===== src/rtl/shreg_pkg.sv =====
// rtl/shreg_pkg.sv - shared types and defaults for the shreg serial link
package shreg_pkg;

  localparam int SHREG_WIDTH = 8;

  typedef enum logic {
    IDLE  = 1'b0,
    SHIFT = 1'b1
  } state_t;

endpackage


===== src/rtl/shreg_rx_if.sv =====
// rtl/shreg_rx_if.sv - serial input and parallel word handshake bundle of shreg_rx
interface shreg_rx_if
  import shreg_pkg::*;
#(
  parameter int WIDTH = SHREG_WIDTH
);

  logic             sin;
  logic             sfr;
  logic             ready;
  logic             ovr_clr;
  logic [WIDTH-1:0] q;
  logic             valid;
  logic             ovr;
  logic             abort;
  logic             busy;

  modport master (
    output sin, sfr, ready, ovr_clr,
    input  q, valid, ovr, abort, busy
  );

  modport slave (
    input  sin, sfr, ready, ovr_clr,
    output q, valid, ovr, abort, busy
  );

endinterface


===== src/rtl/shreg_rx_core.sv =====
// rtl/shreg_rx_core.sv - shift register and bit counter of shreg_rx
// word_o is the register contents with sin_i already shifted in, i.e. the full word on the last bit.
module shreg_rx_core
  import shreg_pkg::*;
#(
  parameter int WIDTH     = SHREG_WIDTH,
  parameter bit MSB_FIRST = 1'b1
) (
  input  logic             clk,
  input  logic             rst_n,
  input  logic             sin_i,
  input  logic             start_i,
  input  logic             shift_i,
  input  logic             clr_i,
  output logic             last_o,
  output logic [WIDTH-1:0] word_o
);

  localparam int CW = $clog2(WIDTH);

  logic [WIDTH-1:0] sr_q, sr_d, shifted, first;
  logic [CW-1:0]    cnt_q, cnt_d;

  always_comb begin
    if (MSB_FIRST) begin
      shifted = {sr_q[WIDTH-2:0], sin_i};
      first   = {{(WIDTH-1){1'b0}}, sin_i};
    end else begin
      shifted = {sin_i, sr_q[WIDTH-1:1]};
      first   = {sin_i, {(WIDTH-1){1'b0}}};
    end
  end

  always_comb begin
    sr_d  = sr_q;
    cnt_d = cnt_q;
    if (start_i) begin
      sr_d  = first;
      cnt_d = CW'(1);
    end else if (clr_i) begin
      sr_d  = '0;
      cnt_d = '0;
    end else if (shift_i) begin
      sr_d  = shifted;
      cnt_d = cnt_q + CW'(1);
    end
  end

  always_ff @(posedge clk or negedge rst_n) begin
    if (!rst_n) begin
      sr_q  <= '0;
      cnt_q <= '0;
    end else begin
      sr_q  <= sr_d;
      cnt_q <= cnt_d;
    end
  end

  assign last_o = (cnt_q == CW'(WIDTH - 1));
  assign word_o = shifted;

endmodule


===== src/rtl/shreg_rx.sv =====
// rtl/shreg_rx.sv - serial-in/parallel-out receiver with valid/ready output, overrun and abort flags
module shreg_rx
  import shreg_pkg::*;
#(
  parameter int WIDTH     = SHREG_WIDTH,
  parameter bit MSB_FIRST = 1'b1
) (
  input  logic      clk,
  input  logic      rst_n,
  shreg_rx_if.slave bus
);

  state_t           state_q, state_d;
  logic [WIDTH-1:0] word_q, word_d;
  logic             valid_q, valid_d;
  logic             ovr_q, ovr_d;
  logic             abort_q, abort_d;
  logic             core_start, core_shift, core_clr, core_last;
  logic [WIDTH-1:0] core_word;

  shreg_rx_core #(
    .WIDTH     (WIDTH),
    .MSB_FIRST (MSB_FIRST)
  ) u_core (
    .clk     (clk),
    .rst_n   (rst_n),
    .sin_i   (bus.sin),
    .start_i (core_start),
    .shift_i (core_shift),
    .clr_i   (core_clr),
    .last_o  (core_last),
    .word_o  (core_word)
  );

  always_comb begin
    state_d    = state_q;
    word_d     = word_q;
    valid_d    = valid_q;
    ovr_d      = ovr_q;
    abort_d    = 1'b0;
    core_start = 1'b0;
    core_shift = 1'b0;
    core_clr   = 1'b0;
    if (valid_q && bus.ready) valid_d = 1'b0;
    if (bus.ovr_clr) ovr_d = 1'b0;
    case (state_q)
      IDLE: begin
        if (bus.sfr) begin
          core_start = 1'b1;
          state_d    = SHIFT;
        end
      end
      SHIFT: begin
        // A new strobe mid-frame restarts the frame with sin as its bit 0.
        if (bus.sfr) begin
          core_start = 1'b1;
          abort_d    = 1'b1;
        end else if (core_last) begin
          core_clr = 1'b1;
          word_d   = core_word;
          valid_d  = 1'b1;
          if (valid_q && !bus.ready) ovr_d = 1'b1;
          state_d  = IDLE;
        end else begin
          core_shift = 1'b1;
        end
      end
      default: state_d = IDLE;
    endcase
  end

  always_ff @(posedge clk or negedge rst_n) begin
    if (!rst_n) begin
      state_q <= IDLE;
      word_q  <= '0;
      valid_q <= 1'b0;
      ovr_q   <= 1'b0;
      abort_q <= 1'b0;
    end else begin
      state_q <= state_d;
      word_q  <= word_d;
      valid_q <= valid_d;
      ovr_q   <= ovr_d;
      abort_q <= abort_d;
    end
  end

  assign bus.q     = word_q;
  assign bus.valid = valid_q;
  assign bus.ovr   = ovr_q;
  assign bus.abort = abort_q;
  assign bus.busy  = (state_q == SHIFT);

endmodule


===== src/flat_wrapper.sv =====
// flat-port wrapper written by rule: the top's interface ports become plain ports
module shreg_rx_flat import shreg_pkg::*;
#(
  parameter int WIDTH     = SHREG_WIDTH,
  parameter bit MSB_FIRST = 1'b1
)
  (clk, rst_n, bus_sin, bus_sfr, bus_ready, bus_ovr_clr, bus_q, bus_valid, bus_ovr, bus_abort, bus_busy);
  shreg_rx_if #(.WIDTH(WIDTH)) bus_i ();
  input  logic clk;
  input  logic rst_n;
  input wire logic [$bits(bus_i.sin)-1:0] bus_sin;
  input wire logic [$bits(bus_i.sfr)-1:0] bus_sfr;
  input wire logic [$bits(bus_i.ready)-1:0] bus_ready;
  input wire logic [$bits(bus_i.ovr_clr)-1:0] bus_ovr_clr;
  output wire logic [$bits(bus_i.q)-1:0] bus_q;
  output wire logic [$bits(bus_i.valid)-1:0] bus_valid;
  output wire logic [$bits(bus_i.ovr)-1:0] bus_ovr;
  output wire logic [$bits(bus_i.abort)-1:0] bus_abort;
  output wire logic [$bits(bus_i.busy)-1:0] bus_busy;
  assign bus_i.sin = bus_sin;
  assign bus_i.sfr = bus_sfr;
  assign bus_i.ready = bus_ready;
  assign bus_i.ovr_clr = bus_ovr_clr;
  assign bus_q = bus_i.q;
  assign bus_valid = bus_i.valid;
  assign bus_ovr = bus_i.ovr;
  assign bus_abort = bus_i.abort;
  assign bus_busy = bus_i.busy;
  shreg_rx #(.WIDTH(WIDTH), .MSB_FIRST(MSB_FIRST)) u_core (.clk(clk), .rst_n(rst_n), .bus(bus_i));
endmodule

===== config.mk =====
export PLATFORM = asap7
export DESIGN_NAME = shreg_rx_flat
export DESIGN_NICKNAME = d
export VERILOG_FILES = /design/src/rtl/shreg_pkg.sv /design/src/rtl/shreg_rx_if.sv /design/src/rtl/shreg_rx_core.sv /design/src/rtl/shreg_rx.sv /design/src/flat_wrapper.sv
export SDC_FILE = /design/constraint.sdc
export NUM_CORES = 1
export LEC_CHECK = 0
export BUFFER_PORTS_ARGS = -buffer_cell BUFx2_ASAP7_75t_R
export CAP_MARGIN = 40
export CELL_PAD_IN_SITES_DETAIL_PLACEMENT = 1
export CELL_PAD_IN_SITES_GLOBAL_PLACEMENT = 2
export CORE_UTILIZATION = 36
export CORNER = TC
export CTS_BUF_LIST = BUFx2_ASAP7_75t_R
export DETAILED_ROUTE_END_ITERATION = 7
export GPL_ROUTABILITY_DRIVEN = 0
export PLACE_DENSITY = 0.89
export SKIP_CTS_REPAIR_TIMING = 1
export SLEW_MARGIN = 0
export SYNTH_ARGS = -nofsm -noshare
export SYNTH_HDL_FRONTEND = slang
export SYNTH_SLANG_ARGS = --single-unit

===== constraint.sdc =====
# times in ps, capacitances in fF
create_clock -name clk -period 205 [get_ports clk]
set_input_delay 30.75 -clock clk [delete_from_list [all_inputs] [get_ports clk]]
set_output_delay 30.75 -clock clk [all_outputs]
set_load 1 [all_outputs]

After elaboration in Yosys (flattened, before gate mapping):

Cells that the tools add are included.

* multiplexer cells: 25
* add/sub/neg operators: 1
* reduce and logical (&&, ||, !) cells: 5
* bitwise gates (word level): 2
* equality and inequality tests: 1

Operators by type and width (count)
* $mux 7: 3
* $mux 1: 18
* $mux 3: 3
* $add 3x1->3 const B: 1
* $eq 3x3->1 const B: 1
* $reduce_and 3->1: 1
* $reduce_bool 3->1: 1
* $logic_and 1x1->1: 2
* $not 1->1: 2
* $pmux 1 s2: 1
* $logic_not 1->1: 1

* register bits: 22
* word-level logic and storage cells: 41
* input bits: 6
* output and inout bits: 12

Longest topological paths before layout:

Gate-level depths: netlist (run 1).

* depth after elaboration: 7
* mapped depth: 4
* depth with buffers taken out: 3

Hierarchy:

From an unflattened synthesis (run 1), not the netlist that was laid out.

* cell total of the unflattened synthesis: 106
* area, all modules: 15.644 µm²

By module, submodules not included
* shreg_rx: times used 1, cells an instance 56, area each 8.121 µm²
* shreg_rx_core: times used 1, cells an instance 50, area each 7.523 µm²

Worst setup path before layout (run 1):

OpenSTA, ideal clock, no wires.

* path type: register to register
* start: register u_core.state_q, in the netlist u_core.bus.busy
* end: register u_core.word_q[2], in the netlist u_core.bus.q[2]
* path slack: 1.4 ps
* library setup time: 26.7 ps
* stages on the path, launching flop included: 5
* data arrival time: 176.9 ps
* period minus slack after synthesis: 203.6 ps
* data required time: 178.3 ps
* cells stage by stage: DFFASRHQNx1 > BUFx6f > OR5x2 > AND2x2 > AOI21x1

* longest elaborated chain between the ends: 1

RTL lines
* start: declaration: RTL line shreg_rx.sv:13 `state_t state_q, state_d;`
* start signal: assignment: RTL line shreg_rx.sv:80 `state_q <= state_d;`
* $reduce_and 3->1 (no source line)
* end signal: assignment: RTL line shreg_rx.sv:81 `word_q <= word_d;`
* end: declaration: RTL line shreg_rx.sv:14 `logic [WIDTH-1:0] word_q, word_d;`

Every way passes these cells.
A chain may end at the register's enable or synchronous reset.

Worst setup path after layout (run 1):

* start: register u_core.u_core.cnt_q[1]
* end: register u_core.word_q[5], in the netlist u_core.bus.q[5]

* longest elaborated chain between the ends: 2

RTL lines
* start: declaration: RTL line shreg_rx_core.sv:22 `logic [CW-1:0] cnt_q, cnt_d;`
* start signal: assignment: RTL line shreg_rx_core.sv:55 `cnt_q <= cnt_d;`
* $eq 3x3->1: RTL line shreg_rx_core.sv:59 `assign last_o = (cnt_q == CW'(WIDTH - 1));`
* $reduce_and 3->1 (no source line)

Every way passes these cells.

==> results of run 1 <==
## critical path, stage by stage (launching register included)
cell and delay (ps):
DFFASRHQNx1 71, OR5x2 73, AND2x2 29, AOI21x1 13
## per-stage QoR
stage          hold slack (ps)  worst slack, ps  std cells  total power [mW]
4_1_cts                  -11.7            -11.9        170             0.334
5_1_grt                  0.747            -7.77        177             0.348
2_1_floorplan             9.59             1.42        101             0.238
3_3_place_gp              48.5             1.63        166             0.278
6_report                  2.93           -0.928        177             0.334
3_5_place_dp              48.9           -0.508        166             0.281
## layout make-up
type	count	area, sq um
clock inverters	1	0.0583
clock buffers	3	0.219
fillers	244	18.0
tie cells	22	0.962
multi-input cells	40	4.55
flip-flops and latches	22	8.34
well taps	44	1.28
inverters	16	0.744
repair buffers	29	2.38
## routing by layer
layer,track usage [%],wire (microns)
M5,2.19,10
M7,0,0
M6,0,0
M3,8.63,116
M2,9.93,90
M4,1.60,17
## flip-flops by register name, indices dropped and copies added, names as in the netlist
signal and count:
u_core.bus.valid 1, u_core.bus.busy 1, u_core.bus.ovr 1, u_core.u_core.cnt_q 3, u_core.u_core.sr_q 7, u_core.bus.q 8, u_core.bus.abort 1
## power breakdown
part | total [mW] | switching, mW | internal, mW
registers | 0.158 | 0.0154 | 0.143
logic | 0.121 | 0.0530 | 0.0685
clock network | 0.0544 | 0.0379 | 0.0165
## layout by cell type, fill, tap and decap left out, drive strengths merged
master,n
NAND3,1
INV,17
OR5,1
BUF,32
AO21,4
XOR2,1
OAI22,6
AOI21,6
NAND2,3
AND3,1
OR2,2
TIEHI,22
AO32,2
OR3,2
DFFASRHQN,22
OA21,1
NOR3,1
AND2,9
## cells by family after synthesis
logic type      count (synthesis)  synth area share [%]
compound gates                 19                  16.6
flops                          22                  60.5
buf+inv                        17                  6.24
xor+xnor                        1                  1.16
simple gates                   20                  15.2
other cells                     1                 0.317
## final timing paths
check                                              startpoint                           endpoint  slack, ps
setup / recovery           u_core.u_core.cnt_q[1]$_DFFE_PN0P_        u_core.bus.q[5]$_DFFE_PN0P_       -0.9
hold / removal                                          rst_n        u_core.bus.q[4]$_DFFE_PN0P_          3
setup reg to reg           u_core.u_core.cnt_q[1]$_DFFE_PN0P_        u_core.bus.q[5]$_DFFE_PN0P_       -0.9
hold reg to reg             u_core.u_core.sr_q[0]$_DFFE_PN0P_  u_core.u_core.sr_q[1]$_DFFE_PN0P_         55
max in group asynchronous                               rst_n  u_core.u_core.sr_q[5]$_DFFE_PN0P_        173
min in group clk                                    bus_ready         u_core.bus.valid$_DFF_PN0_          3
==> metrics.cfg, run 1 <==
[sta]
setup_tns_ps = -0.928
tightest_slew_ps = 98.4
rsz0062_at_grt = yes
slew_viol_final = 0
fmax_mhz = 4860
skew_ps = 3.72
hold_violations = 0
maxSlewHeadroom_pct = 69.2
fin_crit_ps = 206
fin_ws_ps = -0.928
period_share_pct = 100
setup_viol = 1

[floorplanning]
fp.dieW_microns = 8.19
fp-row-count = 22
num_io_pins = 18
dieArea_sq_um = 67.1
die_h_microns = 8.19
start_util_pct = 37.7
fp.coreArea_sq_um = 36.6

[yosys]
synth_common_cells = DFFASRHQNx1, INVx1, AND2x2
synth.area.top_cells = DFFASRHQNx1, OAI22x1, AND2x2
async_flop_share_pct = 100
synthesis.area_sq_um = 13.8
yosysSeqAreaShare_pct = 60.5
avgSynthCellArea_sq_um = 0.172
ys.flop_type = DFFASRHQNx1
yosysTopAreaCellShare_pct = 60.5
yosysWarnings = 1
ys_types = 21
yosysTopAreaCell = DFFASRHQNx1
ys_seq_elements = 22
yosysMostFrequentCell = DFFASRHQNx1
synthCells = 80

[setup_path]
worstPathArrival_ps = 235
crit_required_ps = 234
cp-end-kind = flip-flop
critPathKind = reg -> reg
worstSetupStartpointType = flip-flop
ff2ff_path_depth = 3
crit_fanout = 8

[layout]
area_growth_syn_to_layout_pct = 34.4
n_antenna_cell = 0
drive_gt1_share_pct = 38.3
final_core_util_pct = 50.7
nets = 140
fin_area_sq_um = 18.5

[detailed_routing]
drtAntennaViolNets = 0
wl_per_cell_microns = 1.33
wirelength_microns = 235
drc = 0
drtIter0Drc = 16
firstDrtPassIters = 2
vias = 877
vias_per_cell = 4.95

[power]
ir_drop_uv = 4030
p_leak_nw = 11.9
p_per_area_nw_per_um2 = 18000

[clock_network]
cts_buffer_depth = 2
clock_sinks = 22
cts_buffers = 3
clk_pin_slew_ps = 37
clk-insertion-delay-late_ps = 47
htree_levels = 1
cts_root_buf = BUFx2
cts_tree = built

[grt]
grt_max_degree = 23
grt_usage_pct = 4.52
grt_pass1_wl_microns = 381
grt-ovfl-total = 0
grt_pass1_vias = 837

[place]
port_buffers = 17
dp_hpwl_microns = 182
dpl-instance-area_sq_um = 17.6

[status]
status = complete, but fails checks
violations = negative setup slack

[run]
drv_cap = 0

[hold_path]
worstHoldPathType = in -> async

No activity file was read; power rests on OpenSTA's default activity.
==> run 2, diff against run 1 <==
--- a/config.mk
+++ b/config.mk
@@ -5,7 +5,7 @@
 export SDC_FILE = /design/constraint.sdc
 export NUM_CORES = 1
 export LEC_CHECK = 0
-export BUFFER_PORTS_ARGS = -buffer_cell BUFx2_ASAP7_75t_R
+export BUFFER_PORTS_ARGS = -buffer_cell BUFx4_ASAP7_75t_R
 export CAP_MARGIN = 40
 export CELL_PAD_IN_SITES_DETAIL_PLACEMENT = 1
 export CELL_PAD_IN_SITES_GLOBAL_PLACEMENT = 2
@@ -15,6 +15,7 @@
 export DETAILED_ROUTE_END_ITERATION = 7
 export GPL_ROUTABILITY_DRIVEN = 0
 export PLACE_DENSITY = 0.89
+export SETUP_SLACK_MARGIN = 2.0
 export SKIP_CTS_REPAIR_TIMING = 1
 export SLEW_MARGIN = 0
 export SYNTH_ARGS = -nofsm -noshare
==> run 2 against run 1 <==
  * Clock skew increased by 0.36 ps
  * Sequential power about the same
  * First-iteration DRC count rose by 13%
  * Final area rose by 3.5%
  * Critical path depth rose by 1
  * Global-route usage grew 0.23 points
  * Routed wire length is 2.6% higher
  * Clock power is 2% lower
  * Non-clock buffer count rose by 1
  * The run still ends with negative setup slack unresolved
  * Count of clock-buffer cells in the layout did not move
  * Die area is the same
  * Cell count increased by 0.56%
==> metrics.cfg, run 2 (synthesis results as in run 1) <==
[status]
status = complete, but fails checks
violations = negative setup slack

[detailed_routing]
wirelength_microns = 241
vias_per_cell = 5.04
wl_per_cell_microns = 1.35
drtAntennaViolNets = 0
firstDrtPassIters = 2
drc = 0
vias = 897
drtIter0Drc = 18

[layout]
fin_cells = 178
area_growth_syn_to_layout_pct = 39.1
nets = 141
n_antenna_cell = 0
largest_reg_flops = 8
fillers = 247
most-common-layout-cells = DFFASRHQNx1, TIEHIx1, BUFx4
drive_gt1_share_pct = 40.3

[grt]
grt_pass1_wl_microns = 400
grt-ovfl-total = 0
grt_max_degree = 23
grt_pass1_vias = 860
busiest_layer = M2
use_m2_pct = 10.2
use_m3_pct = 9.54
use_m4_pct = 1.41
grt_usage_pct = 4.75

[sta]
fin_ws_ps = -9.93
period_share_pct = 105
tightest_slew_ps = 83.0
fin_crit_ps = 215
fmax_mhz = 4650
rsz0062_at_grt = yes
slew_viol_final = 0
maxSlewHeadroom_pct = 74.1
hold_violations = 0
setup_viol = 8
skew_ps = 4.08

[floorplanning]
start_util_pct = 37.7
dieArea_sq_um = 67.1
die_h_microns = 8.19
fp-row-count = 22
fp.coreArea_sq_um = 36.6
fp.dieW_microns = 8.19
num_io_pins = 18

[place]
port_buffers = 17
place_inst = 166
dp_hpwl_microns = 181

[clock_network]
cts_buffers = 3
htree_levels = 1
clk_pin_slew_ps = 36
cts_tree = built
cts_root_buf = BUFx2
cts_buffer_depth = 2
clock_sinks = 22
clk-insertion-delay-late_ps = 47

[setup_path]
crit_fanout = 8
path_buf_inv = 1
max_stage_delay_ps = 71
worstPathArrival_ps = 243
slowest_stage = DFFASRHQNx1
cp-end-kind = flip-flop
critPathKind = reg -> reg
worstSetupStartpointType = flip-flop
crit_required_ps = 233
cp_cell_sequence = BUFx3 > OR5x2 > AND2x2 > AOI21x1
path_delay_family = simple AND/OR/NAND/NOR gates

[hold_path]
worstHoldPathType = in -> reg

[power]
p_per_area_nw_per_um2 = 18200
ir_drop_uv = 4030
p_leak_nw = 12.9
power.total_mw = 0.350

[run]
drv_cap = 0

## run 2: cell count changes in the layout (fill, tap and decap cells not counted), sizes merged
cell and delta:
BUF +1
## run 2: report_power, final
group          internal, mW  switching [mW]  leakage [nW]
Clock                0.0165          0.0370         0.256
Sequential            0.143          0.0158          3.72
Combinational        0.0848          0.0527          8.97
## run 2: worst paths after layout
| check | cells after the start | to | slack [ps] | start |
|---|---|---|---|---|
| max | 4 | u_core.bus.q[4]$_DFFE_PN0P_ | -10 | u_core.bus.busy$_DFF_PN0_ |
| min | 2 | u_core.u_core.sr_q[0]$_DFFE_PN0P_ | 6 | bus_sin |
| max reg2reg | 4 | u_core.bus.q[4]$_DFFE_PN0P_ | -10 | u_core.bus.busy$_DFF_PN0_ |
| min reg2reg | 1 | u_core.u_core.sr_q[1]$_DFFE_PN0P_ | 57 | u_core.u_core.sr_q[0]$_DFFE_PN0P_ |
| max in group asynchronous | 4 | u_core.u_core.cnt_q[2]$_DFFE_PN0P_ | 139 | rst_n |
| min in group asynchronous | 3 | u_core.bus.q[2]$_DFFE_PN0P_ | 10 | rst_n |
## run 2: worst reg2reg max path: cells and delay by family (launching register included)
kind | cells | stage delay, ps
and+or+nand+nor | 2 | 88
DFF | 1 | 71
buffers and inverters | 1 | 25
AOI/OAI and AO/OA | 1 | 13
## run 2: layout make-up
class                           count  area, sq um  area share [%]
Tap cell                           44         1.28            6.69
Multi-Input combinational cell     40         4.69            24.5
Tie cell                           22        0.962            5.02
Sequential cell                    22         8.34            43.5
Timing Repair Buffer               30         2.89            15.0
Inverter                           16        0.744            3.88
Clock buffer                        3        0.219            1.14
Clock inverter                      1       0.0583           0.304
## run 2: metrics by stage
| step | hold slack (ps) | instance area [sq um] | setup slack [ps] | util, % | setup TNS (ps) |
|---|---|---|---|---|---|
| 6_report | 5.66 | 19.2 | -9.93 | 52.5 | -53.8 |
| 5_1_grt | 3.23 | 19.2 | -15.4 | 52.5 | -104 |
| 4_1_cts | -16.5 | 18.4 | -15.1 | 50.2 | -15.1 |
| 3_5_place_dp | 42.5 | 18.1 | 2.09 | 49.4 | 0 |
| 3_3_place_gp | 42.1 | 18.1 | 6.99 | 49.4 | 0 |
| 2_1_floorplan | 9.59 | 14.7 | 1.42 | - | 0 |
## run 2: layer usage
layer	part of all wire [%]	vias up	wire length (microns)
M4	6.6	14	16
M5	4.6	0	11
M1	-	343	-
M3	51	41	123
M7	0	-	0
M2	37	499	90
M6	0	0	0
==> run 3, diff against run 2 <==
--- a/config.mk
+++ b/config.mk
@@ -5,14 +5,14 @@
 export SDC_FILE = /design/constraint.sdc
 export NUM_CORES = 1
 export LEC_CHECK = 0
-export BUFFER_PORTS_ARGS = -buffer_cell BUFx4_ASAP7_75t_R
 export CAP_MARGIN = 40
 export CELL_PAD_IN_SITES_DETAIL_PLACEMENT = 1
 export CELL_PAD_IN_SITES_GLOBAL_PLACEMENT = 2
-export CORE_UTILIZATION = 36
+export CORE_UTILIZATION = 40
 export CORNER = TC
 export CTS_BUF_LIST = BUFx2_ASAP7_75t_R
 export DETAILED_ROUTE_END_ITERATION = 7
+export DONT_BUFFER_PORTS = 1
 export GPL_ROUTABILITY_DRIVEN = 0
 export PLACE_DENSITY = 0.89
 export SETUP_SLACK_MARGIN = 2.0
==> run 3 against run 2 <==
  * Fmax rose by 4.8%
  * Cell count fell by 9.0%
  * Flip-flop and latch count did not move
  * Routed wire length fell by 3.3%
  * Clock skew rose by 0.11 ps
  * Sequential power barely moved
  * First-iteration DRC count rose by 89%
  * The run still ends with negative setup slack unresolved
==> metrics.cfg, run 3 (synthesis results as in run 1) <==
[status]
status = complete, but fails checks
violations = negative setup slack

[layout]
n_antenna_cell = 0
area_growth_syn_to_layout_pct = 25.8
fin_area_sq_um = 17.4
multiInputGateArea_sq_um = 4.55
regArea_sq_um = 8.34
largest_reg_flops = 8
nets = 127
drive_gt1_share_pct = 31.7
most-common-layout-cells = DFFASRHQNx1, TIEHIx1, INVx1
fillers = 221

[run]
drv_cap = 0

[clock_network]
cts_root_buf = BUFx2
clock_sinks = 22
cts_buffers = 3
cts_tree = built
htree_levels = 1
clk_pin_slew_ps = 39
cts_buffer_depth = 2
clk-insertion-delay-late_ps = 48

[setup_path]
critPathKind = reg -> reg
worstPathArrival_ps = 235
cp-end-kind = flip-flop
crit_required_ps = 235
crit_fanout = 8
worstSetupStartpointType = flip-flop

[grt]
grt-ovfl-total = 0
grt_pass1_vias = 834
grt_max_degree = 23
grt_usage_pct = 4.76
grt_pass1_wl_microns = 372

[detailed_routing]
vias_per_cell = 5.27
drtAntennaViolNets = 0
drtIter0Drc = 34
wl_m4_microns = 24
wirelength_microns = 233
vias = 853
drc = 0
firstDrtPassIters = 2
route.m3.wl_microns = 124
wl_per_cell_microns = 1.44
wl_m2_microns = 74

[sta]
fmax_mhz = 4880
tightest_slew_ps = 96.5
rsz0062_at_grt = yes
skew_ps = 4.18
period_share_pct = 100
fin_ws_ps = -0.0978
slew_viol_final = 0
hold_violations = 0
setup_viol = 1
fin_crit_ps = 205
maxSlewHeadroom_pct = 69.8

[power]
power.total_mw = 0.310
comb_power_share_pct = 30.3
p_leak_nw = 10.1
switching_share_pct = 32.9
power_frac_seq_pct = 51.2
intPower_mw = 0.208
p_sw_mw = 0.102
p_clk_share_pct = 18.5
p_per_area_nw_per_um2 = 17900
ir_drop_uv = 9010

[floorplanning]
fp-row-count = 21
num_io_pins = 18
dieArea_sq_um = 62.0
die_h_microns = 7.87
fp.coreArea_sq_um = 33.1
start_util_pct = 41.7
fp.dieW_microns = 7.87

[place]
port_buffers = 0
dp_hpwl_microns = 176
dpl-instance-area_sq_um = 16.2

[hold_path]
worstHoldPathType = in -> async

run 3: per-stage QoR:
step | utilization, % | setup TNS, ps | hold WS [ps] | setup WS [ps] | instances
final | 52.5 | -0.0978 | 3.80 | -0.0978 | 162
after floorplan | - | 0 | 9.59 | 1.42 | 101
after CTS | 50.0 | -2.70 | -48.9 | -2.33 | 151
after global routing | 52.5 | -28.2 | 3.98 | -7.42 | 162
after detailed placement | 49.1 | -0.507 | 10.0 | -0.378 | 147
after global placement | 49.1 | 0 | 10.2 | 5.10 | 147
run 3: power by group through the flow:
stage	Clock [mW]	Sequential, mW	Combinational (mW)
finish	0.0574	0.159	0.0938
global route	0.0617	0.160	0.0991
CTS	0.0585	0.160	0.0878
detailed placement	0	0.163	0.0874
global placement	0	0.163	0.0863
floorplan	0	0.161	0.0777
run 3: critical path, cell delays in order, from the launching register on:
cell	delay, ps
DFFASRHQNx1	73
OR5x2	72
AND2x2	29
AOI21x1	12
run 3: path summary, 6_finish.rpt:
kind	from	endpoint	slack [ps]	depth (start not counted)
worst max-delay path	u_core.u_core.cnt_q[1]$_DFFE_PN0P_	u_core.bus.q[5]$_DFFE_PN0P_	-0.1	3
worst min-delay path	rst_n	u_core.bus.q[7]$_DFFE_PN0P_	4	2
worst max register to register	u_core.u_core.cnt_q[1]$_DFFE_PN0P_	u_core.bus.q[5]$_DFFE_PN0P_	-0.1	3
worst min register to register	u_core.u_core.sr_q[0]$_DFFE_PN0P_	u_core.u_core.sr_q[1]$_DFFE_PN0P_	55	1
max in group asynchronous	rst_n	u_core.bus.q[5]$_DFFE_PN0P_	174	2
min in group clk	bus_sfr	u_core.bus.abort$_DFF_PN0_	5	2
run 3: metal layers:
| layer | vias to the layer above | global-route usage (%) | share of wire (%) |
|---|---|---|---|
| M1 | 316 | - | - |
| M2 | 477 | 8.90 | 32 |
| M3 | 49 | 10.7 | 53 |
| M4 | 11 | 1.94 | 10 |
| M5 | 0 | 1.59 | 3.4 |
| M6 | 0 | 0 | 0 |
| M7 | - | 0 | 0 |
run 3: area by class of cell:
cell class | instances | area share, %
tie cells | 22 | 5.55
inverters | 16 | 4.12
flip-flops and latches | 22 | 48.1
clock inverters | 1 | 0.420
well taps | 42 | 7.06
repair buffers | 16 | 7.31
clock buffers | 3 | 1.26
multi-input cells | 40 | 26.2
